$ cat config.mk
export PLATFORM = ihp-sg13g2
export DESIGN_NAME = seg_scan_driver_flat
export DESIGN_NICKNAME = d
export VERILOG_FILES = /design/src/rtl/seg_scan_if.sv /design/src/rtl/seg_scan_driver.sv /design/src/flat_wrapper.sv
export SDC_FILE = /design/constraint.sdc
export NUM_CORES = 1
export LEC_CHECK = 0
export ABC_AREA = 1
export BUFFER_PORTS_ARGS = -buffer_cell sg13g2_buf_2
export CELL_PAD_IN_SITES_DETAIL_PLACEMENT = 2
export CELL_PAD_IN_SITES_GLOBAL_PLACEMENT = 2
export CORE_ASPECT_RATIO = 0.75
export CORE_MARGIN = 20
export CORE_UTILIZATION = 40
export DETAILED_ROUTE_END_ITERATION = 6
export GPL_ROUTABILITY_DRIVEN = 0
export HOLD_SLACK_MARGIN = 0.03
export PLACE_DENSITY_LB_ADDON = 0.1
export SETUP_SLACK_MARGIN = 0.5
export SLEW_MARGIN = 15
export SYNTH_ARGS = -nofsm -noshare
export SYNTH_HDL_FRONTEND = slang
export SYNTH_SLANG_ARGS = --single-unit
$ cat constraint.sdc
create_clock -name clk -period 2.44 [get_ports clk]
set_input_delay 0.488 -clock clk [delete_from_list [all_inputs] [get_ports clk]]
set_output_delay 0.488 -clock clk [all_outputs]
set_load 0.01 [all_outputs]
$ cat src/rtl/seg_scan_if.sv
// seg_scan_if: bundle between the scrolling-text generators and the 7-segment
// scan driver.
//   data        [19:0] four 5-bit char codes {d3,d2,d1,d0}; d3 is the leftmost digit
//   dp_en       [3:0]  decimal point request per digit, active-high
//   seg         [7:0]  {dp,g,f,e,d,c,b,a}, active-low, toward the board pins
//   an          [3:0]  digit anodes, active-low
//   frame_start        1-cycle pulse: a new snapshot was taken and digit 0 is selected
// master: the text side (drives data/dp_en). slave: the scan driver.
interface seg_scan_if;
  logic [19:0] data;
  logic [3:0]  dp_en;
  logic [7:0]  seg;
  logic [3:0]  an;
  logic        frame_start;

  modport master (
    output data, dp_en,
    input  seg, an, frame_start
  );

  modport slave (
    input  data, dp_en,
    output seg, an, frame_start
  );
endinterface

$ cat src/rtl/seg_scan_driver.sv
// seg_scan_driver: snapshots the 20-bit text bus once per frame, decodes each
// 5-bit code to a 7-segment glyph and time-multiplexes four common-anode digits,
// with a blanking gap at the start of every digit slot to suppress ghosting.
// Ports:
//   clk    system clock, everything on posedge
//   rst_n  asynchronous active-low reset
//   bus    seg_scan_if.slave: data/dp_en in; seg/an/frame_start out (all registered)
// Parameters:
//   SCAN_DIV   clk cycles per digit slot (>= 2)
//   BLANK_CYC  cycles the anodes stay off at slot start (< SCAN_DIV-1); 0 and 1
//              both give a single dark cycle (the tick edge itself)
module seg_scan_driver #(
  parameter int SCAN_DIV  = 24000,
  parameter int BLANK_CYC = 240
) (
  input  logic       clk,
  input  logic       rst_n,
  seg_scan_if.slave  bus
);

  localparam int CNT_W = (SCAN_DIV > 2) ? $clog2(SCAN_DIV) : 1;

  typedef enum logic {
    ST_BLANK = 1'b0,
    ST_DRIVE = 1'b1
  } state_t;

  logic [CNT_W-1:0] cnt_q, cnt_d;
  logic [CNT_W-1:0] blank_cnt_q, blank_cnt_d;
  logic [1:0]       idx_q, idx_d;
  logic [19:0]      frame_q, frame_d;
  logic [3:0]       dp_q, dp_d;
  logic [3:0]       an_q, an_d;
  logic [7:0]       seg_q, seg_d;
  logic             fs_q, fs_d;
  state_t           state_q, state_d;

  logic             tick;
  logic [4:0]       code_sel;
  logic             dp_sel;

  // Active-high glyph {g,f,e,d,c,b,a}.
  function automatic logic [6:0] decode(input logic [4:0] code);
    logic [6:0] g;
    case (code)
      5'd0:  g = 7'h3F;  5'd1:  g = 7'h06;  5'd2:  g = 7'h5B;  5'd3:  g = 7'h4F;
      5'd4:  g = 7'h66;  5'd5:  g = 7'h6D;  5'd6:  g = 7'h7D;  5'd7:  g = 7'h07;
      5'd8:  g = 7'h7F;  5'd9:  g = 7'h6F;  5'd10: g = 7'h77;  5'd11: g = 7'h7C;
      5'd12: g = 7'h39;  5'd13: g = 7'h5E;  5'd14: g = 7'h79;  5'd15: g = 7'h71;
      5'd16: g = 7'h3D;  5'd17: g = 7'h76;  5'd18: g = 7'h06;  5'd19: g = 7'h1E;
      5'd20: g = 7'h38;  5'd21: g = 7'h54;  5'd22: g = 7'h5C;  5'd23: g = 7'h73;
      5'd24: g = 7'h67;  5'd25: g = 7'h50;  5'd26: g = 7'h6D;  5'd27: g = 7'h78;
      5'd28: g = 7'h3E;  5'd29: g = 7'h6E;  5'd30: g = 7'h40;
      default: g = 7'h00;
    endcase
    return g;
  endfunction

  function automatic logic [4:0] pick_code(input logic [19:0] frame, input logic [1:0] idx);
    logic [4:0] c;
    case (idx)
      2'd0:    c = frame[4:0];
      2'd1:    c = frame[9:5];
      2'd2:    c = frame[14:10];
      default: c = frame[19:15];
    endcase
    return c;
  endfunction

  assign tick = (cnt_q == CNT_W'(SCAN_DIV - 1));

  always_comb begin
    cnt_d       = tick ? '0 : cnt_q + 1'b1;
    blank_cnt_d = blank_cnt_q;
    idx_d       = idx_q;
    frame_d     = frame_q;
    dp_d        = dp_q;
    an_d        = an_q;
    seg_d       = seg_q;
    fs_d        = 1'b0;
    state_d     = state_q;
    code_sel    = 5'd31;
    dp_sel      = 1'b0;

    if (tick) begin
      idx_d       = idx_q + 2'd1;
      an_d        = 4'hF;
      state_d     = ST_BLANK;
      blank_cnt_d = CNT_W'(BLANK_CYC);
      if (idx_q == 2'd3) begin
        // Frame wrap: take the snapshot, and decode digit 0 straight from the
        // bus so the new frame is visible in its very first slot.
        frame_d  = bus.data;
        dp_d     = bus.dp_en;
        fs_d     = 1'b1;
        code_sel = bus.data[4:0];
        dp_sel   = bus.dp_en[0];
      end else begin
        code_sel = pick_code(frame_q, idx_d);
        dp_sel   = dp_q[idx_d];
      end
      seg_d = {~dp_sel, ~decode(code_sel)};
    end else begin
      case (state_q)
        ST_BLANK: begin
          // A count of 0 or 1 both release on this edge, so the dark gap is
          // never shorter than the tick cycle itself.
          if (blank_cnt_q <= CNT_W'(1)) begin
            an_d    = ~(4'b0001 << idx_q);
            state_d = ST_DRIVE;
          end else begin
            blank_cnt_d = blank_cnt_q - 1'b1;
          end
        end
        default: ;
      endcase
    end
  end

  always_ff @(posedge clk or negedge rst_n) begin
    if (!rst_n) begin
      cnt_q       <= '0;
      blank_cnt_q <= '0;
      idx_q       <= 2'd3;
      frame_q     <= {4{5'd31}};
      dp_q        <= 4'h0;
      an_q        <= 4'hF;
      seg_q       <= 8'hFF;
      fs_q        <= 1'b0;
      state_q     <= ST_BLANK;
    end else begin
      cnt_q       <= cnt_d;
      blank_cnt_q <= blank_cnt_d;
      idx_q       <= idx_d;
      frame_q     <= frame_d;
      dp_q        <= dp_d;
      an_q        <= an_d;
      seg_q       <= seg_d;
      fs_q        <= fs_d;
      state_q     <= state_d;
    end
  end

  assign bus.seg         = seg_q;
  assign bus.an          = an_q;
  assign bus.frame_start = fs_q;

endmodule
$ cat src/flat_wrapper.sv
// flat-port wrapper written by rule: the top's interface ports become plain ports
module seg_scan_driver_flat 
#(
  parameter int SCAN_DIV  = 24000,
  parameter int BLANK_CYC = 240
)
  (clk, rst_n, bus_data, bus_dp_en, bus_seg, bus_an, bus_frame_start);
  seg_scan_if bus_i ();
  input  logic clk;
  input  logic rst_n;
  input wire logic [$bits(bus_i.data)-1:0] bus_data;
  input wire logic [$bits(bus_i.dp_en)-1:0] bus_dp_en;
  output wire logic [$bits(bus_i.seg)-1:0] bus_seg;
  output wire logic [$bits(bus_i.an)-1:0] bus_an;
  output wire logic [$bits(bus_i.frame_start)-1:0] bus_frame_start;
  assign bus_i.data = bus_data;
  assign bus_i.dp_en = bus_dp_en;
  assign bus_seg = bus_i.seg;
  assign bus_an = bus_i.an;
  assign bus_frame_start = bus_i.frame_start;
  seg_scan_driver #(.SCAN_DIV(SCAN_DIV), .BLANK_CYC(BLANK_CYC)) u_core (.clk(clk), .rst_n(rst_n), .bus(bus_i));
endmodule
==> impl_metrics.env, run 1 <==
export IMPL_rsz0062_at_grt="no"
export IMPL_reg2reg_to="u_core.frame_q[14]"
export IMPL_grt_pass1_wl_um=20400
export IMPL_r2r_start="u_core.cnt_q[0]"
export IMPL_dr_wl_metal3_um=5750
export IMPL_final_cell_mix="68 x nor2_1, 66 x nand2_1, 64 x dfrbpq_1"
export IMPL_slew_headroom=0.889
export IMPL_cp_cell_sequence="nand2_2, nor3_2, nand3_1, inv_2, nand2_2, inv_4, nand2_2, nor2_2, buf_1, buf_1, nor2_1, a21oi_1"
export IMPL_yosysTopAreaCell="dfrbpq_1"
export IMPL_tritoncts="done"
export IMPL_grt_max_degree=17
export IMPL_min_path_type="register to register"
export IMPL_grt_pass1_vias=3167
export IMPL_clock_latency_ns=0.29
export IMPL_violations="fanout limit"
export IMPL_crit_path_start_kind="register"
export IMPL_synth_seq_cells=64
export IMPL_antennaDiodeCount=0
export IMPL_dieArea_mm2=0.0264
export IMPL_tightestPinTransition_ns=0.278
export IMPL_peakVddDrop_mv=6.77
export IMPL_finalCriticalPeriod_ns=1.77
export IMPL_p_total_uw=2790
export IMPL_crit_top_cell="nand2_2"
export IMPL_wl_metal2_um=7000
export IMPL_dr_pass1_iters=4
export IMPL_synth_warnings=1
export IMPL_vias_per_cell=5.86
export IMPL_ant_nets=0
export IMPL_fillers=935
export IMPL_crit_path_max_incr_delay_ns=0.21
export IMPL_max_clock_freq_mhz=565
export IMPL_dr_total_vias=2753
export IMPL_final_hold_viol_count=0
export IMPL_place_ws_ns=0.667
export IMPL_finClkSkew_ns=0.00490
export IMPL_worst_r2r_cell_count=12
export IMPL_hpwl_um=9640
export IMPL_avgSynthCellArea_um2=14.9
export IMPL_cap_violations=0
export IMPL_num_rows=27
export IMPL_antenna_found_initial=0
export IMPL_status="finished, violations left"
export IMPL_drt_iter0_drc=115
export IMPL_cts_sinks=64
export IMPL_clk_pin_slew_ns=0.03
export IMPL_setup_viol=0
export IMPL_leakage_uw=0.485
export IMPL_wl_metal4_um=18
export IMPL_layout_setup_ws_ns=0.670
export IMPL_crit_slowest_cell="dfrbpq_1"
export IMPL_io_buffers=38
export IMPL_drc=0
export IMPL_synth_area_mm2=0.00596
export IMPL_arrival_ns=1.92
export IMPL_post_route_period_util=0.725
export IMPL_fin_setup_tns_ns=0
export IMPL_synthTopCellsByArea="dfrbpq_1 53%, nor2_1 8.3%, nand2_1 8.2%, a21oi_1 7.5%, inv_1 4.6%"
export IMPL_drive_gt1_frac=0.145
export IMPL_gr_usage_all_layers=0.0672
export IMPL_layout_commonest_cell="nor2_1"
export IMPL_root_buffer="buf_8"
export IMPL_cp_required_ns=2.59
export IMPL_critPathCapture="u_core.frame_q[14]"
export IMPL_cp_max_fo=8
export IMPL_r2r_slack_ns=0.67
export IMPL_multi_input_area_mm2=0.00238
export IMPL_slew_viol_final=0
export IMPL_numCtsBuffers=17
export IMPL_yosysTopAreaCellShare=0.526
export IMPL_netlist_instances=401
export IMPL_ff_latch_area_mm2=0.00314
export IMPL_area_growth_pct=18.8
export IMPL_die_width_um=181
export IMPL_htreeDepth=4
export IMPL_ys_seq_area_frac=0.526
export IMPL_crit_path_start="u_core.cnt_q[0]"
export IMPL_ctsLongestPathBuffers=2
export IMPL_io_pins=39
export IMPL_synth_distinct_cells=28
export IMPL_grt_overflow=0
export IMPL_pwr_density_cell_mw_per_mm2=393
export IMPL_final_util=0.494
export IMPL_wire_per_inst_um=27.2
export IMPL_die_y_um=146
export IMPL_syn_nets=427
export IMPL_core_area_mm2=0.0144
export IMPL_drv_fanout=1
export IMPL_end_kind="register"
export IMPL_criticalPathCategory="register to register"
export IMPL_initial_core_util=0.415
export IMPL_nNetsFinal=498
export IMPL_num_tap_cells=0
export IMPL_wl_um=12800
-- Yosys cell counts --
cell,number
a221oi_1,1
nand3_1,14
a21oi_2,1
buf_4,1
a21oi_1,49
nor4_1,2
xor2_1,5
nand2_2,4
nand3b_1,1
buf_2,2
mux2_1,2
a21o_1,2
nor2_2,1
nand2_1,67
dfrbpq_1,64
buf_8,4
xnor2_1,7
nor3_1,14
o21ai_1,17
nand2b_1,8
nand4_1,2
buf_1,4
inv_2,2
inv_1,50
nor3_2,3
nor2_1,68
inv_4,1
nor2b_1,5
-- worst max-delay path, delay by kind of cell, from the launching register on --
family	cells	cell delay, ns
AO/OA/AOI/OAI	1	0.11
buffers and inverters	4	0.53
flip-flops	1	0.21
AND/OR/NAND/NOR	7	0.77
-- routing by layer --
layer | GRT usage | part of all wire
Metal2 | 0.166 | 0.55
Metal3 | 0.109 | 0.45
Metal4 | 0 | 0.0014
Metal5 | 0 | 0
-- how the worst min path moves through the flow --
stage                                       from                endpoint  cells after the start
after global routing      u_core.blank_cnt_q[14]  u_core.blank_cnt_q[14]                      2
after global placement           u_core.cnt_q[0]         u_core.cnt_q[0]                      1
final                            u_core.cnt_q[2]         u_core.cnt_q[2]                      1
after CTS                        u_core.cnt_q[2]         u_core.cnt_q[2]                      1
after floorplan           u_core.blank_cnt_q[14]  u_core.blank_cnt_q[14]                      2
after detailed placement  u_core.blank_cnt_q[14]  u_core.blank_cnt_q[14]                      2
-- logic make-up after synthesis --
kind of cell	share of synthesized area
AO/OA/AOI/OAI	0.110
flip-flops	0.526
multiplexers	0.00608
AND/OR/NAND/NOR	0.253
buffers and inverters	0.0761
XOR/XNOR	0.0292
-- state kept, by name, summed over array words and instances (netlist names) --
name	flops
u_core.blank_cnt_q	15
u_core.bus.an	4
u_core.bus.frame_start	1
u_core.bus.seg	8
u_core.cnt_q	15
u_core.dp_q	3
u_core.frame_q	15
u_core.idx_q	2
u_core.state_q	1
-- final cells by class --
class / count / share of cell area
flip-flops and latches: 64 / 0.442
multi-input cells: 273 / 0.336
clock buffers: 17 / 0.106
repair buffers: 63 / 0.0742
inverters: 53 / 0.0420
-- power breakdown --
| part | total [µW] | internal, µW | switching [µW] |
|---|---|---|---|
| Combinational | 75.1 | 25.6 | 49.4 |
| Sequential | 1360 | 1360 | 0.577 |
| Clock | 1350 | 978 | 375 |
| Total | 2790 | 2360 | 425 |
-- stage by stage --
step / instances / hold WS (ns) / cell area, µm²
finish: 470 / 0.280 / 7090
CTS: 469 / 0.285 / 7080
floorplan: 401 / 0.254 / 5960
detailed placement: 452 / 0.276 / 6330
global route: 470 / 0.302 / 7090
global placement: 452 / 0.267 / 6330
-- what timing repair did --
item / CTS / global route
resized for setup: 0 / 1
hold buffers: 0 / 0
setup buffers: 0 / 1
setup endpoints to repair: 0 / 4
(Power assumes the default switching activity.)
==> run 2: changes to the inputs <==
- CORE_UTILIZATION: 40 -> 37
- clock period: 2.44 -> 1.75 ns (I/O delays scaled with it)
==> run 2 against run 1 <==
- the flow still finishes with violations (fanout limit)
- core utilization grew 13 points
- clock skew up 0.0045 ns
- critical path depth decreased by 1
- power grew 50%
- wire length up 88%
- clock power grew 57%
- sequential share of layout area down 12 points
- sequential power rose by 39%
- sequential cell count is the same
- die area up 6.1%
- clock-buffer cell count up 15
- maximum frequency grew 9.9%
- critical path type unchanged
- critical endpoint is now u_core.cnt_q[14]
- largest cell class unchanged
==> impl_metrics.env, run 2 (synthesis gave the netlist of run 1 again) <==
export IMPL_status="finished, violations left"
export IMPL_violations="fanout limit"
export IMPL_area_growth_pct=62.6
export IMPL_drive_gt1_frac=0.399
export IMPL_hpwl_um=10000
export IMPL_tightestPinTransition_ns=0.295
export IMPL_min_path_type="primary input to register"
export IMPL_criticalPathCategory="register to register"
export IMPL_arrival_ns=1.77
export IMPL_cp_max_fo=4
export IMPL_grt_overflow=0
export IMPL_htreeDepth=4
export IMPL_cts_sinks=64
export IMPL_crit_top_cell="nor3_2"
export IMPL_leakage_uw=0.451
export IMPL_reg_top3="u_core.blank_cnt_q: 15 flops, u_core.cnt_q: 15 flops, u_core.frame_q: 15 flops"
export IMPL_grt_max_degree=17
export IMPL_pwr_density_cell_mw_per_mm2=431
export IMPL_rsz0062_at_grt="yes"
export IMPL_post_place_cells=466
export IMPL_drv_fanout=1
export IMPL_layout_commonest_cell="buf_1"
export IMPL_postLayoutCellArea_mm2=0.00970
export IMPL_io_pins=39
export IMPL_dr_total_vias=3921
export IMPL_numCtsBuffers=17
export IMPL_crit_path_start_kind="register"
export IMPL_slew_viol_final=0
export IMPL_max_clock_freq_mhz=621
export IMPL_initial_core_util=0.385
export IMPL_antennaDiodeCount=0
export IMPL_p_total_uw=4180
export IMPL_drt_iter0_drc=325
export IMPL_peakVddDrop_mv=28.3
export IMPL_slew_headroom=0.882
export IMPL_gr_usage_all_layers=0.0870
export IMPL_num_rows=28
export IMPL_cap_violations=0
export IMPL_io_buffers=38
export IMPL_clk_pin_slew_ns=0.03
export IMPL_final_hold_viol_count=0
export IMPL_core_area_mm2=0.0155
export IMPL_finClkSkew_ns=0.00937
export IMPL_clock_latency_ns=0.30
export IMPL_cts_hold_buf=0
export IMPL_wl_um=24000
export IMPL_cp_buffers_inverters=3
export IMPL_dr_pass1_iters=4
export IMPL_crit_slowest_cell="dfrbpq_1"
export IMPL_num_tap_cells=0
export IMPL_dieArea_mm2=0.0280
export IMPL_ant_nets=0
export IMPL_root_buffer="buf_8"
export IMPL_tritoncts="done"
export IMPL_final_cell_mix="137 x buf_1, 55 x buf_2, 52 x dfrbpq_1"
export IMPL_drc=0
export IMPL_grt_pass1_wl_um=27000
export IMPL_grt_pass1_vias=3671
export IMPL_wire_per_inst_um=37.7
export IMPL_fin_setup_tns_ns=0
export IMPL_ctsLongestPathBuffers=2
export IMPL_die_y_um=150
export IMPL_cp_required_ns=1.91
export IMPL_end_kind="register"
export IMPL_vias_per_cell=6.17
export IMPL_path_delay_family="simple AND/OR/NAND/NOR gates"
export IMPL_final_cells=636
export IMPL_place_area_mm2=0.00644
export IMPL_cp_cell_sequence="inv_1, nor3_2, nand3_1, buf_1, nor3_2, nand3_1, buf_4, nor3_2, nand2_1, nand2b_1, nor2b_1"
export IMPL_die_width_um=187
export IMPL_post_route_period_util=0.920
export IMPL_finalCriticalPeriod_ns=1.61
export IMPL_nNetsFinal=649
export IMPL_antenna_found_initial=0
export IMPL_setup_viol=0
export IMPL_crit_path_max_incr_delay_ns=0.19
-- run 2: cell count changes in the layout (fill, tap and decap cells not counted), moves of 17 or more --
cell | before | now
a21oi_1 | 49 | 17
a21oi_2 | 1 | 33
buf_1 | 25 | 137
buf_2 | 38 | 55
buf_8 | 1 | 23
nand2_1 | 66 | 41
nand2_2 | 5 | 30
nor2_1 | 68 | 34
nor2_2 | 1 | 35
-- run 2: metal layers --
metal	GRT usage	vias up	wire, µm
Metal1	-	1788	-
Metal4	0	0	820
Metal5	0	-	0
Metal3	0.127	106	9500
Metal2	0.233	2027	13600
-- run 2: what timing repair did --
item,4_1_cts,5_1_grt
setup buffers,67,71
pin swaps,30,51
setup endpoints to repair,54,60
gates cloned,0,0
hold endpoints to repair,0,0
gates resized for setup,91,144
-- run 2: final timing paths --
check	from	endpoint	slack [ns]	cells past startpoint
setup / recovery	u_core.cnt_q[3]	u_core.cnt_q[14]	0.14	11
hold reg to reg	u_core.bus.an[2]	u_core.bus.an[2]	0.30	2
min in group asynchronous	rst_n	u_core.cnt_q[6]	0.26	1
hold / removal	bus_data[13]	u_core.frame_q[13]	0.18	2
max in group asynchronous	rst_n	u_core.cnt_q[10]	0.94	3
setup reg to reg	u_core.cnt_q[3]	u_core.cnt_q[14]	0.14	11
-- run 2: per-stage QoR --
stage | setup slack (ns) | utilization | hold slack (ns)
detailed placement | 0.0898 | 0.415 | 0.257
global placement | 0.0859 | 0.415 | 0.253
global route | 0.0139 | 0.626 | 0.160
finish | 0.139 | 0.626 | 0.182
CTS | 0.407 | 0.528 | 0.162
floorplan | 0.470 | - | 0.244
-- run 2: final cells by class --
class / instances / area [µm²]
fill: 888 / 5800
sequential: 64 / 3160
inverter: 53 / 345
timing repair buffer: 214 / 2460
multi-input combinational: 273 / 2880
clock buffer: 32 / 858
-- run 2: power breakdown --
| part | internal, µW | switching [µW] |
|---|---|---|
| Clock | 1460 | 659 |
| Sequential | 1890 | 0.916 |
| Combinational | 61.0 | 106 |
| Total | 3420 | 766 |
==> run 3: changes to the inputs <==
- ABC_AREA: 1 -> unset
- CORE_MARGIN: 20 -> 25
- CORE_UTILIZATION: 37 -> 39
- SLEW_MARGIN: 15 -> 10
==> run 3 against run 2 <==
- worst setup slack improved by 0.30 ns
- power shrank 6.0%
- final cell count is 24% lower
- global-route usage is 2.6 points lower
- die area grew 8.6%
- sequential share of layout area increased by 7.3 points
- register-to-register slack better by 0.30 ns
- the flow still finishes with violations (fanout limit)
- sequential power barely moved
- clock skew shrank 0.0056 ns
==> impl_metrics.env, run 3 <==
export IMPL_status="finished, violations left"
export IMPL_violations="fanout limit"
export IMPL_leakage_uw=0.499
export IMPL_power_internal_uw=3320
export IMPL_crit_slowest_cell="mux4_1"
export IMPL_hpwl_um=9310
export IMPL_peakVddDrop_mv=13.3
export IMPL_setup_viol=0
export IMPL_cp_required_ns=1.92
export IMPL_gr_usage_all_layers=0.0608
export IMPL_cp_buffers_inverters=2
export IMPL_drc=0
export IMPL_io_pins=39
export IMPL_grt_pass1_wl_um=20800
export IMPL_finalCriticalPeriod_ns=1.31
export IMPL_synth_distinct_cells=32
export IMPL_fillers=924
export IMPL_yosysMostFrequentCell="dfrbpq_1"
export IMPL_rsz0062_at_grt="yes"
export IMPL_power_switching_uw=609
export IMPL_cp_max_fo=7
export IMPL_num_tap_cells=0
export IMPL_die_y_um=157
export IMPL_synth_area_mm2=0.00599
export IMPL_arrival_ns=1.48
export IMPL_final_hold_viol_count=0
export IMPL_slew_viol_final=0
export IMPL_fin_setup_tns_ns=0
export IMPL_drv_fanout=1
export IMPL_cts_sinks=64
export IMPL_post_place_cells=415
export IMPL_netlist_instances=354
export IMPL_vias_per_cell=5.92
export IMPL_clock_latency_ns=0.29
export IMPL_root_buffer="buf_8"
export IMPL_io_buffers=38
export IMPL_nNetsFinal=510
export IMPL_yosysTopAreaCell="dfrbpq_1"
export IMPL_dr_total_vias=2855
export IMPL_post_route_period_util=0.750
export IMPL_synthTopCellsByArea="dfrbpq_1 52%, o21ai_1 7.3%, mux4_1 5.1%, nand2_1 4.7%, nor2_1 3.8%"
export IMPL_wire_per_inst_um=28.3
export IMPL_dieArea_mm2=0.0304
export IMPL_combPwrFrac=0.036
export IMPL_synthTopCellsByCount="64 x dfrbpq_1, 48 x o21ai_1, 39 x nand2_1"
export IMPL_wl_metal4_um=234
export IMPL_slew_headroom=0.903
export IMPL_cap_violations=0
export IMPL_htreeDepth=4
export IMPL_area_growth_pct=32.6
export IMPL_tightestPinTransition_ns=0.244
export IMPL_wl_um=13600
export IMPL_final_cell_mix="58 x buf_2, 56 x buf_1, 48 x o21ai_1"
export IMPL_dr_pass1_iters=4
export IMPL_yosysTopAreaCellShare=0.523
export IMPL_layout_commonest_cell="buf_2"
export IMPL_grt_overflow=0
export IMPL_antenna_found_initial=0
export IMPL_clk_pin_slew_ns=0.03
export IMPL_grt_pass1_vias=3151
export IMPL_synth_seq_cells=64
export IMPL_drive_gt1_frac=0.276
export IMPL_reg_top3="u_core.blank_cnt_q: 15 flops, u_core.cnt_q: 15 flops, u_core.frame_q: 15 flops"
export IMPL_switching_share=0.155
export IMPL_die_width_um=193
export IMPL_pwr_share_clk=0.481
export IMPL_finClkSkew_ns=0.00382
export IMPL_syn_nets=380
export IMPL_dr_wl_metal3_um=6010
export IMPL_criticalPathCategory="register to register"
export IMPL_initial_core_util=0.397
export IMPL_antennaDiodeCount=0
export IMPL_ys_seq_area_frac=0.523
export IMPL_crit_path_start_kind="register"
export IMPL_p_seq_frac=0.483
export IMPL_final_cells=482
export IMPL_ctsLongestPathBuffers=2
export IMPL_end_kind="register"
export IMPL_cp_cell_sequence="buf_8, mux4_1, buf_1, nor2_1, a21o_1, and3_1, o21ai_1"
export IMPL_max_clock_freq_mhz=762
export IMPL_numCtsBuffers=17
export IMPL_avgSynthCellArea_um2=16.9
export IMPL_core_area_mm2=0.0151
export IMPL_ys_flop_type="dfrbpq_1"
export IMPL_tritoncts="done"
export IMPL_path_delay_family="multiplexers"
export IMPL_drt_iter0_drc=128
export IMPL_ant_nets=0
export IMPL_wl_metal2_um=7390
export IMPL_num_rows=28
export IMPL_min_path_type="primary input to register"
export IMPL_synth_warnings=1
export IMPL_pwr_density_cell_mw_per_mm2=495
export IMPL_grt_max_degree=17
export IMPL_crit_path_max_incr_delay_ns=0.28
==> run 3: cell types whose count changed in the layout (fill, tap and decap cells not counted), sizes merged, moves of 11 or more <==
cell   change
a21oi     -30
o21ai     +31
nor3      -11
nor2      -37
nand2     -31
buf       -99
inv       -19
==> run 3: cell type report <==
type,instances,area (µm²),share of cell area
inverters,34,189,0.0237
repair buffers,130,1250,0.157
multi-input cells,237,2600,0.327
clock buffers,17,749,0.0942
flip-flops and latches,64,3170,0.398
==> run 3: worst paths after layout <==
path,start,endpoint,slack [ns],cells after the start
setup reg to reg,u_core.idx_q[0],u_core.bus.seg[6],0.44,7
hold / removal,bus_data[6],u_core.frame_q[6],0.20,2
hold reg to reg,u_core.blank_cnt_q[14],u_core.blank_cnt_q[14],0.29,2
max in group asynchronous,rst_n,u_core.idx_q[0],0.96,3
setup / recovery,u_core.idx_q[0],u_core.bus.seg[6],0.44,7
min in group asynchronous,rst_n,u_core.blank_cnt_q[10],0.31,1
==> run 3: kinds of logic after synthesis <==
group | Yosys count | synth area share
simple gates | 127 | 0.183
compound gates | 76 | 0.120
flops | 64 | 0.523
buf+inv | 53 | 0.0590
xor+xnor | 23 | 0.0557
mux | 11 | 0.0599
==> run 3: power groups by stage <==
| stage | logic [µW] | clock network [µW] | registers [µW] |
|---|---|---|---|
| after floorplan | 54.5 | 0 | 1910 |
| after global placement | 116 | 0 | 1910 |
| after detailed placement | 119 | 0 | 1910 |
| after CTS | 130 | 1920 | 1900 |
| after global routing | 155 | 1990 | 1900 |
| final | 140 | 1890 | 1900 |
==> run 3: metal layers <==
metal,up-vias,GRT usage,part of all wire
Metal3,28,0.103,0.44
Metal2,1324,0.145,0.54
Metal1,1503,-,-
Metal5,-,0,0
Metal4,0,0.000451,0.017
==> run 3: stage by stage <==
step                power [µW]  hold WS [ns]  setup slack (ns)  area [µm²]   util
finish                    3930         0.199             0.437        7950  0.527
global route              4050         0.179             0.363        7950  0.527
CTS                       3950         0.188             0.483        7520  0.498
detailed placement        2030         0.273             0.227        6490  0.430
global placement          2030         0.266             0.272        6490  0.430
floorplan                 1970         0.255             0.502        5990      -
==> run 3: timing repair <==
item,in CTS,in global routing
setup endpoints to repair,55,53
pin swaps,6,27
setup buffers,18,32
hold buffers,0,0
gates resized for setup,33,47
